===== config.mk =====
export PLATFORM = ihp-sg13g2
export DESIGN_NAME = instr_fetch_unit_flat
export DESIGN_NICKNAME = d
export VERILOG_FILES = /design/src/rtl/risc_pkg.sv /design/src/rtl/instr_fetch_unit_if.sv /design/src/rtl/instr_fetch_unit_pc_counter.sv /design/src/rtl/instr_fetch_unit.sv /design/src/flat_wrapper.sv
export SDC_FILE = /design/constraint.sdc
export NUM_CORES = 1
export LEC_CHECK = 0
export BUFFER_PORTS_ARGS = -buffer_cell sg13g2_buf_4
export CAP_MARGIN = 10
export CORE_MARGIN = 18
export CORE_UTILIZATION = 51
export CTS_CLUSTER_SIZE = 7
export DETAILED_ROUTE_END_ITERATION = 12
export PLACE_DENSITY = 0.87
export SLEW_MARGIN = 20
export SYNTH_ARGS = -nofsm -noshare
export SYNTH_HDL_FRONTEND = slang
export SYNTH_HIERARCHICAL = 1
export SYNTH_SLANG_ARGS = --single-unit

===== constraint.sdc =====
create_clock -name clk -period 2.2 [get_ports clk]
set_clock_uncertainty 0.1 [all_clocks]
set_input_delay 0.44 -clock clk [delete_from_list [all_inputs] [get_ports clk]]
set_output_delay 0.44 -clock clk [all_outputs]
set_load 0.01 [all_outputs]

===== src/rtl/risc_pkg.sv =====
// rtl/risc_pkg.sv - shared fetch state encoding and IR field positions
package risc_pkg;

  typedef enum logic [2:0] {
    IDLE = 3'd0,
    REQ  = 3'd1,
    WAIT = 3'd2,
    HOLD = 3'd3,
    ERR  = 3'd4
  } fetch_state_t;

  // IR field positions, shared with the register select/encode logic
  localparam int OPC_MSB = 31;
  localparam int OPC_LSB = 27;
  localparam int RA_MSB  = 26;
  localparam int RA_LSB  = 23;
  localparam int RB_MSB  = 22;
  localparam int RB_LSB  = 19;
  localparam int RC_MSB  = 18;
  localparam int RC_LSB  = 15;
  localparam int C_MSB   = 18;
  localparam int C_LSB   = 0;

  localparam int WAIT_CNT_W = 8;

  // Last wait-counter value before a fetch is declared timed out
  function automatic logic [WAIT_CNT_W-1:0] wait_cnt_last(input int timeout);
    return WAIT_CNT_W'(timeout - 1);
  endfunction

endpackage


===== src/rtl/instr_fetch_unit_if.sv =====
// rtl/instr_fetch_unit_if.sv - instruction memory read bus
interface instr_fetch_unit_if #(
  parameter int ADDR_W = 9,
  parameter int DATA_W = 32
);
  logic              mem_rd;
  logic [ADDR_W-1:0] mem_addr;
  logic [DATA_W-1:0] mem_rdata;
  logic              mem_ready;

  // Fetch unit side: issues reads
  modport master (
    output mem_rd,
    output mem_addr,
    input  mem_rdata,
    input  mem_ready
  );

  // Memory side: answers reads
  modport slave (
    input  mem_rd,
    input  mem_addr,
    output mem_rdata,
    output mem_ready
  );
endinterface


===== src/rtl/instr_fetch_unit_pc_counter.sv =====
// rtl/instr_fetch_unit_pc_counter.sv - program counter with priority load and wrapping increment
module pc_counter #(
  parameter int                ADDR_W   = 9,
  parameter logic [ADDR_W-1:0] RESET_PC = '0
) (
  input  logic              clk,
  input  logic              clr,
  input  logic              load,
  input  logic              inc,
  input  logic [ADDR_W-1:0] load_val,
  output logic [ADDR_W-1:0] pc,
  output logic [ADDR_W-1:0] pc_next
);

  logic [ADDR_W-1:0] pc_q;
  logic [ADDR_W-1:0] pc_d;

  // Load wins over increment; increment wraps naturally at 2^ADDR_W
  always_comb begin
    pc_d = pc_q;
    if (load) begin
      pc_d = load_val;
    end else if (inc) begin
      pc_d = pc_q + ADDR_W'(1);
    end
  end

  // PC register
  always_ff @(posedge clk or posedge clr) begin
    if (clr) begin
      pc_q <= RESET_PC;
    end else begin
      pc_q <= pc_d;
    end
  end

  assign pc      = pc_q;
  assign pc_next = pc_d;

endmodule


===== src/rtl/instr_fetch_unit.sv =====
// rtl/instr_fetch_unit.sv - fetch stage: PC, memory read handshake, IR latch, timeout error
module instr_fetch_unit
  import risc_pkg::*;
#(
  parameter int ADDR_W   = 9,
  parameter int DATA_W   = 32,
  parameter int RESET_PC = 0,
  parameter int TIMEOUT  = 15
) (
  input  logic                clk,
  input  logic                clr,
  input  logic                halt,
  instr_fetch_unit_if.master  mem,
  output logic [DATA_W-1:0]   ir_out,
  output logic                ir_valid,
  input  logic                ir_ack,
  input  logic                pc_load,
  input  logic [ADDR_W-1:0]   pc_load_val,
  output logic [ADDR_W-1:0]   pc_out,
  output logic                fetch_err
);

  localparam logic [WAIT_CNT_W-1:0] CNT_LAST = wait_cnt_last(TIMEOUT);

  fetch_state_t state_q, state_d;

  logic [WAIT_CNT_W-1:0] cnt_q, cnt_d;
  logic [DATA_W-1:0]     ir_q, ir_d;
  logic                  ir_valid_q, ir_valid_d;
  logic                  err_q, err_d;
  logic [ADDR_W-1:0]     mem_addr_q, mem_addr_d;
  logic                  mem_rd_o;

  logic                  pc_ld;
  logic                  pc_inc;
  logic [ADDR_W-1:0]     pc_cur;
  logic [ADDR_W-1:0]     pc_next;
  logic                  ready_hit;

  // A returning word is accepted only in WAIT and only if no redirect squashes it
  assign ready_hit = (state_q == WAIT) && mem.mem_ready && !pc_load;
  assign pc_ld     = pc_load && (state_q != ERR);
  assign pc_inc    = ready_hit;

  pc_counter #(
    .ADDR_W   (ADDR_W),
    .RESET_PC (ADDR_W'(RESET_PC))
  ) u_pc (
    .clk      (clk),
    .clr      (clr),
    .load     (pc_ld),
    .inc      (pc_inc),
    .load_val (pc_load_val),
    .pc       (pc_cur),
    .pc_next  (pc_next)
  );

  // FSM state register
  always_ff @(posedge clk or posedge clr) begin
    if (clr) begin
      state_q <= IDLE;
    end else begin
      state_q <= state_d;
    end
  end

  // FSM next-state: redirects restart the fetch, halt only gates new issues
  always_comb begin
    state_d = state_q;
    case (state_q)
      IDLE: if (!pc_load && !halt) state_d = REQ;
      REQ:  state_d = pc_load ? REQ : WAIT;
      WAIT: begin
        if (pc_load) begin
          state_d = REQ;
        end else if (mem.mem_ready) begin
          state_d = HOLD;
        end else if (cnt_q == CNT_LAST) begin
          state_d = ERR;
        end
      end
      HOLD: if (ir_ack) state_d = halt ? IDLE : REQ;
      ERR:  state_d = ERR;
      default: state_d = IDLE;
    endcase
  end

  // FSM outputs: read strobe held from issue until completion
  always_comb begin
    mem_rd_o = (state_q == REQ) || (state_q == WAIT);
  end

  // Datapath next values: address latch on REQ entry, wait counter, IR, valid, sticky error
  always_comb begin
    mem_addr_d = (state_d == REQ) ? pc_next : mem_addr_q;
    cnt_d      = ((state_q == WAIT) && (state_d == WAIT)) ? cnt_q + WAIT_CNT_W'(1) : '0;
    ir_d       = ready_hit ? mem.mem_rdata : ir_q;
    ir_valid_d = ir_valid_q;
    if (ready_hit) begin
      ir_valid_d = 1'b1;
    end else if ((state_q == HOLD) && ir_ack) begin
      ir_valid_d = 1'b0;
    end
    err_d = err_q || ((state_q == WAIT) && (state_d == ERR));
  end

  // Datapath registers
  always_ff @(posedge clk or posedge clr) begin
    if (clr) begin
      mem_addr_q <= ADDR_W'(RESET_PC);
      cnt_q      <= '0;
      ir_q       <= '0;
      ir_valid_q <= 1'b0;
      err_q      <= 1'b0;
    end else begin
      mem_addr_q <= mem_addr_d;
      cnt_q      <= cnt_d;
      ir_q       <= ir_d;
      ir_valid_q <= ir_valid_d;
      err_q      <= err_d;
    end
  end

  assign mem.mem_rd   = mem_rd_o;
  assign mem.mem_addr = mem_addr_q;
  assign ir_out       = ir_q;
  assign ir_valid     = ir_valid_q;
  assign pc_out       = pc_cur;
  assign fetch_err    = err_q;

endmodule


===== src/flat_wrapper.sv =====
// flat-port wrapper written by rule: the top's interface ports become plain ports
module instr_fetch_unit_flat import risc_pkg::*;
#(
  parameter int ADDR_W   = 9,
  parameter int DATA_W   = 32,
  parameter int RESET_PC = 0,
  parameter int TIMEOUT  = 15
)
  (clk, clr, halt, ir_out, ir_valid, ir_ack, pc_load, pc_load_val, pc_out, fetch_err, mem_mem_rd, mem_mem_addr, mem_mem_rdata, mem_mem_ready);
  instr_fetch_unit_if #(.ADDR_W(ADDR_W), .DATA_W(DATA_W)) mem_i ();
  input  logic clk;
  input  logic clr;
  input  logic halt;
  output logic [DATA_W-1:0] ir_out;
  output logic ir_valid;
  input  logic ir_ack;
  input  logic pc_load;
  input  logic [ADDR_W-1:0] pc_load_val;
  output logic [ADDR_W-1:0] pc_out;
  output logic fetch_err;
  output wire logic [$bits(mem_i.mem_rd)-1:0] mem_mem_rd;
  output wire logic [$bits(mem_i.mem_addr)-1:0] mem_mem_addr;
  input wire logic [$bits(mem_i.mem_rdata)-1:0] mem_mem_rdata;
  input wire logic [$bits(mem_i.mem_ready)-1:0] mem_mem_ready;
  assign mem_mem_rd = mem_i.mem_rd;
  assign mem_mem_addr = mem_i.mem_addr;
  assign mem_i.mem_rdata = mem_mem_rdata;
  assign mem_i.mem_ready = mem_mem_ready;
  instr_fetch_unit #(.ADDR_W(ADDR_W), .DATA_W(DATA_W), .RESET_PC(RESET_PC), .TIMEOUT(TIMEOUT)) u_core (.clk(clk), .clr(clr), .halt(halt), .mem(mem_i), .ir_out(ir_out), .ir_valid(ir_valid), .ir_ack(ir_ack), .pc_load(pc_load), .pc_load_val(pc_load_val), .pc_out(pc_out), .fetch_err(fetch_err));
endmodule

======== Yosys cells after proc, flatten, opt, wreduce, memory -nomap -nowiden ========
Cells that the tools add are included.
storage, ports and cells
  register bits after elaboration ......... 63
  bits of input ports ..................... 47
  output and inout bits ................... 53
  word-level logic and storage cells ...... 44
cells by class
  $add $sub $neg .......................... 2
  equal/unequal tests ..................... 9
  multiplexer cells ....................... 13
  reductions and logical operators ........ 13
operators with widths
  cell                                                  count
  2-to-1 mux 9 bit                                      2
  2-to-1 mux 3 bit                                      5
  case mux 3 bit (5 select lines)                       1
  adder 9 x 1 -> 9 bit (second input constant)          1
  equality test 3 x 2 -> 1 bit (second input constant)  3
  adder 8 x 1 -> 8 bit (second input constant)          1
  equality test 8 x 4 -> 1 bit (second input constant)  1
  2-to-1 mux 8 bit                                      1
  logical AND 1 bit                                     7
  equality test 3 x 1 -> 1 bit (second input constant)  2
  equality test 3 bit (second input constant)           2
  zero test 3 bit                                       1
  2-to-1 mux 1 bit                                      3
  inequality test 3 bit (second input constant)         1
  zero test 1 bit                                       2
  logical OR 1 bit                                      2
  2-to-1 mux 2 bit                                      1
  nonzero test 2 bit                                    1

======== Depth between registers and ports, before layout ========
Gate-level depths: netlist (run 1).
  depth in word-level cells ............... 8
  depth in mapped cells ................... 11
  depth with buffers taken out ............ 8

======== Hierarchy ========
The synthesis (run 1) kept the hierarchy.
modules (own cells, without submodules)
  module            times used  cells an instance  area an instance (um^2)  sequential area each (um^2)
  instr_fetch_unit  1           168                4138.6                   2645.4
  pc_counter        1           59                 925.3                    440.9

======== Least setup slack after synthesis (run 1) ========
Ideal clock, no wire load.
  path kind ............................... in2reg
  start ................................... input pc_load
  end ..................................... register u_core.mem_addr_q[7] (netlist: u_core/mem.mem_addr[7])
  setup time .............................. 0.118 ns
  arrival time ............................ 1.483 ns
  required time ........................... 1.982 ns
  slack ................................... 0.499 ns
  cell stages on the path ................. 10
  path buffers ............................ 3
  cell sequence ........................... nor3_1 nand2_1 buf_2 buf_4 inv_1 nand4_1 buf_4 or4_1 nand3_1 mux2_1
on the way
  elaborated cells between the ends (all ways) .. 11
  classes of those cells .................. eq/ne (1); mux (6); reduce/logical (4)
RTL lines
  item                   RTL line                           RTL
  start, declared        flat_wrapper.sv:17                 input logic pc_load;
  zero test 1 bit        instr_fetch_unit.sv:41             assign ready_hit = (state_q == WAIT) && mem.mem_ready && !pc_load;
  logical AND 1 bit      instr_fetch_unit.sv:41
  2-to-1 mux 9 bit       instr_fetch_unit_pc_counter.sv:23  end else if (inc) begin
  2-to-1 mux 9 bit (*)   instr_fetch_unit_pc_counter.sv:21  if (load) begin
  via u_core.pc_next[7]  instr_fetch_unit.sv:37             logic [ADDR_W-1:0] pc_next;
  end signal, assigned   instr_fetch_unit.sv:110            mem_addr_q <= ADDR_W'(RESET_PC);
  end signal, assigned   instr_fetch_unit.sv:116            mem_addr_q <= mem_addr_d;
  end, declared          instr_fetch_unit.sv:31             logic [ADDR_W-1:0] mem_addr_q, mem_addr_d;
Mark *: on every way through the listed nets, which the timed path passes. The rest lies on a longest branch.
A chain may end at the register's enable or synchronous reset.

======== Worst setup path after layout (run 1) ========
  start ................................... register u_core.state_q[2]
  end ..................................... register u_core.mem_addr_q[8] (netlist: u_core/mem.mem_addr[8])
on the way
  cells in the longest elaborated chain, start to end .. 5
  elaborated cells between the ends (all ways) .. 18
  classes of those cells .................. eq/ne (6); mux (8); reduce/logical (4)
RTL lines
  item                             RTL line                           RTL
  start, declared                  instr_fetch_unit.sv:25             fetch_state_t state_q, state_d;
  start signal, assigned           instr_fetch_unit.sv:63             state_q <= state_d;
  equality test 3 x 2 -> 1 bit     instr_fetch_unit.sv:41
  logical AND 1 bit (2 in series)  instr_fetch_unit.sv:41
  2-to-1 mux 9 bit                 instr_fetch_unit_pc_counter.sv:23
  2-to-1 mux 9 bit (*)             instr_fetch_unit_pc_counter.sv:21
  via u_core.pc_next[8]            instr_fetch_unit.sv:37
Marks and branches as above.

==> flow_summary.toml, run 1 <==
[clocking]
htreeDepth = 4
cts.sinks = 63
cts_root_buffer = "sg13g2_buf_4"
cts-buffers-inserted = 17
clk-insertion-delay-late_ns = 0.33
tritoncts = "built"
cts_hold_buffers = 0
post-cts-setup-buffers = 0
cts-resized-gates = 0
clk_transition_reported_paths_ns = 0.03
clk_path_buf_depth = 2

[die]
top_level_ports = 100
initial_utilization = 0.519
count_of_inserted_tapcells = 0
die_width_um = 136
placement_rows = 26
fp.coreArea_mm2 = 0.00977
dieArea_mm2 = 0.0184
fp.dieH_um = 136

[worst_setup_path]
worst-endpoint-arrival_ns = 1.86
worstPathRequired_ns = 2.31
timing.critical_path.to_type = "flop"
path_class = "reg2reg"
critical_path.startpoint_type = "flop"
cp_max_fo = 8

[pwr]
irDropWorstVdd_uv = 5030
power.static_leakage_nw = 237
p_per_area_mw_per_mm2 = 606
p_total_mw = 4.20

[synth]
synth.top_cells.by_area = "sg13g2_dfrbpq_1, sg13g2_mux2_1, sg13g2_nand2_1"
post-synth-top-area-fraction = 0.609
flip_flop_and_latch_count_after_synthesis = 63
most_used_standard_cells_in_the_synthesized_netlist = "sg13g2_dfrbpq_1, sg13g2_mux2_1, sg13g2_nand2_1"
syn-cell-area_mm2 = 0.00506
yosys_warnings = 5
ys.flop_type = "sg13g2_dfrbpq_1"
post_synth_net_total = 274
syn_avg_cell_area_um2 = 22.3
synth_cells = 227
synth_cell_types = 27
synthDominantAreaCellType = "sg13g2_dfrbpq_1"
synthMostInstantiatedCell = "sg13g2_dfrbpq_1"
register_area_share_after_synthesis = 0.609

[timing]
drv_fanout = 1
setup_viol = 0
fmaxAchievable_ghz = 0.572
timing.setup.tns_ns = 0
worst-slew-pin-transition_ns = 0.314
hold_viol_final = 0
timing.final.crit_share = 0.795
rsz0062_at_grt = "no"
final_max_slew_viol_count = 0
max_slew_margin = 0.875
finalCriticalPeriod_ns = 1.75

[global_route]
grt_pass1_vias = 2305
largest_net_degree_at_the_start_of_global_routing = 17
grt_antenna_before_repair = 0
grt_remaining_overflow = 0
grt_first_pass_wirelength_mm = 16.0
grt_util_all_layers = 0.0814

[route]
route.detailed.vias_per_inst = 5.86
detail_route.wirelength_mm = 10.3
post_drt_wl_per_cell_um = 28.9
drt_first_iter_violations = 173
drtPass1Iterations = 4
drt.antenna.violating_nets = 0
drc = 0
routed-via-count = 2091

[place]
gpl.final_weighted_congestion = 0.551
portBuffers = 99
numPlacedInstances = 339
dpl.hpwl_mm = 8.33

[flow_run]
maxCapViolations = 0

[layout]
area_growth_from_synthesis_to_layout_pct = 37.0
n_antenna_cell = 0
finish.cell_count_without_fillers = 357
share_of_post_route_cells_with_drive_strength_above_1 = 0.333
finalNetCount = 405

[worst_hold_path]
timing.hold.worst.class = "reg2reg"

[status]
status = "finished with violations"
violations = "fanout limit"
-- registers in the layout, indices dropped and copies added, names as in the netlist --
signal               cells
u_core/cnt_q             8
u_core/fetch_err         1
u_core/ir_out           32
u_core/ir_valid          1
u_core/mem.mem_addr      9
u_core/state_q           3
u_core/u_pc/pc           9
-- per-stage QoR --
stage,util,setup WS [ns],cell area (um^2),hold WS (ns)
after CTS,0.711,0.462,6940,0.189
after detailed placement,0.670,0.336,6540,0.188
final,0.711,0.452,6940,0.199
after floorplan,-,0.499,5060,0.191
after global routing,0.711,0.268,6940,0.168
after global placement,0.670,0.453,6540,0.188
-- power breakdown --
part / internal (mW) / switching [mW]
clock: 0.548 / 0.300
combinational: 0.700 / 0.398
sequential: 2.10 / 0.162
-- area by class of cell --
class,count,area [um^2]
Clock buffer,17,392
Clock inverter,1,5.44
Fill cell,434,2830
Inverter,7,38.1
Multi-Input combinational cell,147,1810
Sequential cell,63,3090
Timing Repair Buffer,122,1610
-- final timing paths --
path | slack [ns] | start | cells past startpoint | end
worst max-delay path | 0.45 | u_core/state_q[2] | 9 | u_core/mem.mem_addr[8]
worst min-delay path | 0.20 | u_core/fetch_err | 1 | u_core/fetch_err
worst max register to register | 0.45 | u_core/state_q[2] | 9 | u_core/mem.mem_addr[8]
worst min register to register | 0.20 | u_core/fetch_err | 1 | u_core/fetch_err
max in group asynchronous | 1.25 | clr | 4 | u_core/ir_out[5]
min in group asynchronous | 0.29 | clr | 2 | u_core/u_pc/pc[1]
-- routing by layer --
layer   vias to the layer above  global-route usage  wire length (um)
Metal1                     1105                   -                 -
Metal2                      947               0.197              5370
Metal3                       39               0.134              4720
Metal4                        0             0.00233               246
Metal5                        -                   0                 0
-- worst max-delay path, stage by stage (launching register included) --
cell and delay [ns]:
sg13g2_dfrbpq_1 0.21, sg13g2_nand2b_1 0.14, sg13g2_nor3_1 0.15, sg13g2_nand2_1 0.10
sg13g2_inv_1 0.09, sg13g2_nand4_1 0.24, sg13g2_buf_1 0.20, sg13g2_o21ai_1 0.13
sg13g2_nand3_1 0.13, sg13g2_mux2_1 0.14
-- cell families after synthesis --
kind of cell / Yosys count / synth area share
and+or+nand+nor: 72 / 0.131
buffers and inverters: 17 / 0.0330
muxes: 43 / 0.154
DFF: 63 / 0.609
AOI/OAI and AO/OA: 21 / 0.0412
xor gates and xnor gates: 11 / 0.0315
-- cell usage in the layout (no fill, tap or decap), types with 4 or more instances in the layout --
cell | netlist | routed
sg13g2_or4_1 | 5 | 5
sg13g2_buf_1 | 2 | 22
sg13g2_xor2_1 | 6 | 6
sg13g2_a21oi_1 | 4 | 4
sg13g2_dfrbpq_1 | 63 | 63
sg13g2_o21ai_1 | 12 | 12
sg13g2_nand2_1 | 17 | 17
sg13g2_nand2b_1 | 5 | 5
sg13g2_inv_1 | 7 | 8
sg13g2_mux2_1 | 43 | 43
sg13g2_nand4_1 | 4 | 4
sg13g2_nand3_1 | 12 | 12
sg13g2_nor2b_1 | 8 | 8
sg13g2_nor2_1 | 12 | 12
sg13g2_xnor2_1 | 5 | 5
sg13g2_buf_8 | 1 | 16
sg13g2_buf_4 | 5 | 100
(Power assumes the default switching activity.)
==> run 2: changes to the inputs <==
ABC_AREA = 1   (was not set)
clock period = 1.7 ns   (was 2.2 ns; I/O delays follow)
==> run 2 against run 1 <==
  * The run still ends with fanout limit unresolved
  * Core utilization grew 1.5 points
  * Synthesized area is 0.72% higher
  * Final cell count up 13%
  * Highest routed layer is now Metal5
==> flow_summary.toml, run 2 <==
[status]
status = "finished with violations"
violations = "fanout limit"

[global_route]
grt_remaining_overflow = 0
grt_util_all_layers = 0.0814
grt_antenna_before_repair = 0
grt_pass1_vias = 2365
grt_first_pass_wirelength_mm = 15.9
largest_net_degree_at_the_start_of_global_routing = 17

[timing]
final_max_slew_viol_count = 0
worst_path_setup_slack_after_routing_ns = 0.0775
max_slew_margin = 0.910
finalCriticalPeriod_ns = 1.62
hold_viol_final = 0
drv_fanout = 1
worst-slew-pin-transition_ns = 0.224
fmaxAchievable_ghz = 0.616
setup_viol = 0
holdWs_ns = 0.0996
rsz0062_at_grt = "yes"
timing.final.crit_share = 0.954

[die]
placement_rows = 26
die_width_um = 136
fp.dieH_um = 136
top_level_ports = 100
fp.coreArea_mm2 = 0.00977
initial_utilization = 0.522
dieArea_mm2 = 0.0185
count_of_inserted_tapcells = 0

[place]
dp_worst_setup_slack_ns = -0.0115
numPlacedInstances = 380
placedInstanceArea_mm2 = 0.00665
dpl.hpwl_mm = 8.33
portBuffers = 99
gpl.final_weighted_congestion = 0.578

[synth]
most_used_standard_cells_in_the_synthesized_netlist = "sg13g2_dfrbpq_1, sg13g2_nand2_1, sg13g2_mux2_1, sg13g2_inv_1, sg13g2_nor2_1"
synth.top_cells.by_area = "sg13g2_dfrbpq_1, sg13g2_mux2_1, sg13g2_nand2_1"
post_synth_net_total = 306
synthMostInstantiatedCell = "sg13g2_dfrbpq_1"
synthDominantAreaCellType = "sg13g2_dfrbpq_1"
syn_avg_cell_area_um2 = 19.7
syn-cell-area_mm2 = 0.00510
synth_cell_types = 26
flip_flop_and_latch_count_after_synthesis = 63
yosys_warnings = 5
ys.flop_type = "sg13g2_dfrbpq_1"
post-synth-top-area-fraction = 0.605
synth_cells = 259
register_area_share_after_synthesis = 0.605

[worst_hold_path]
min_delay_path_depth = 2
min-delay-start = "mem_mem_rdata[16]"
timing.hold.worst_endpoint = "u_core/ir_out[16]"
timing.hold.worst.class = "in2reg"

[layout]
mostFrequentLayoutCell = "sg13g2_buf_4"
n_antenna_cell = 0
share_of_post_route_cells_with_drive_strength_above_1 = 0.348
finish.cell_count_without_fillers = 402
final_cell_mix = "sg13g2_buf_4, sg13g2_dfrbpq_1, sg13g2_nand2_1, sg13g2_mux2_1, sg13g2_buf_1"
area_growth_from_synthesis_to_layout_pct = 38.8
finalNetCount = 450
largest_register_ffs = 32
finish.instance_area_mm2 = 0.00708

[clocking]
cts_hold_buffers = 0
cts.sinks = 63
cts-buffers-inserted = 17
tritoncts = "built"
clk_transition_reported_paths_ns = 0.03
clk-insertion-delay-late_ns = 0.33
cts_root_buffer = "sg13g2_buf_4"
htreeDepth = 4
clk_path_buf_depth = 2

[route]
drtPass1Iterations = 4
metal3_length_mm = 5.23
wl_metal2_mm = 4.89
drc = 0
post_drt_wl_per_cell_um = 25.8
detail_route.wirelength_mm = 10.4
drt.antenna.violating_nets = 0
routed-via-count = 2230
drt_first_iter_violations = 111
routed-wl-metal4_um = 234
route.detailed.vias_per_inst = 5.55

[worst_setup_path]
reg2reg_to = "u_core/mem.mem_addr[7]"
rr_startpoint = "u_core/state_q[1]"
rrSetupSlack_ns = 0.08
critical_path.startpoint_type = "flop"
timing.critical_path.to_type = "flop"
cp_max_fo = 4
r2r_cells = 15
worstPathRequired_ns = 1.81
worst-endpoint-arrival_ns = 1.73
path_class = "reg2reg"

[pwr]
p_total_mw = 5.45
power.static_leakage_nw = 231
p_per_area_mw_per_mm2 = 769
irDropWorstVdd_uv = 5700

[flow_run]
maxCapViolations = 0
## run 2: layout make-up
cell class	count	area (um^2)
Inverter	27	154
Clock buffer	17	392
Timing Repair Buffer	133	1700
Clock inverter	1	5.44
Sequential cell	63	3090
Multi-Input combinational cell	161	1740
Fill cell	417	2680
## run 2: timing repair
action	4_1_cts	5_1_grt
endpoints found under the setup margin	0	3
setup buffers	0	4
gates resized for setup	0	1
## run 2: worst max-delay path by stage
stage | startpoint | to | cells past startpoint
floorplan | mem_mem_ready | u_core/mem.mem_addr[8] | 14
global placement | mem_mem_ready | u_core/mem.mem_addr[7] | 16
detailed placement | mem_mem_ready | u_core/mem.mem_addr[7] | 16
CTS | u_core/state_q[1] | u_core/mem.mem_addr[7] | 15
global route | u_core/state_q[2] | u_core/mem.mem_addr[7] | 14
finish | u_core/state_q[1] | u_core/mem.mem_addr[7] | 15
## run 2: layer usage
layer,GRT usage,part of all wire,vias up
Metal3,0.140,0.50,49
Metal5,0,0.00087,-
Metal4,0.00129,0.023,4
Metal2,0.189,0.47,993
Metal1,-,-,1184
## run 2: cell families (layout without fill, tap and decap cells)
logic type	after synthesis	count (layout)	share of synthesized area
XOR/XNOR	5	5	0.0142
AND/OR/NAND/NOR	111	111	0.186
multiplexers	32	32	0.114
flip-flops	63	63	0.605
AO/OA/AOI/OAI	13	13	0.0267
buffers and inverters	35	178	0.0541
## run 2: critical path, stage by stage (launching register included)
cell and delay [ns]:
sg13g2_dfrbpq_2 0.21, sg13g2_inv_4 0.04, sg13g2_nor3_2 0.14, sg13g2_nand2_2 0.07, sg13g2_inv_1 0.06, sg13g2_nand2_2 0.06, sg13g2_nor3_2 0.08, sg13g2_nand3_1 0.10
sg13g2_buf_4 0.11, sg13g2_nor2_2 0.05, sg13g2_nand2_1 0.09, sg13g2_nand2b_1 0.07, sg13g2_nand3_1 0.08, sg13g2_o21ai_1 0.06, sg13g2_nand4_1 0.12, sg13g2_nand2_1 0.06
## run 2: power breakdown
group | internal (mW) | total [mW] | switching [mW]
Combinational | 0.838 | 1.41 | 0.567
Clock | 0.709 | 1.10 | 0.393
Sequential | 2.73 | 2.94 | 0.205
## run 2: per-stage QoR
| stage | utilization | TNS (ns) |
|---|---|---|
| floorplan | - | 0 |
| global placement | 0.681 | 0 |
| detailed placement | 0.681 | -0.0115 |
| CTS | 0.722 | 0 |
| global route | 0.725 | -0.114 |
| finish | 0.725 | 0 |
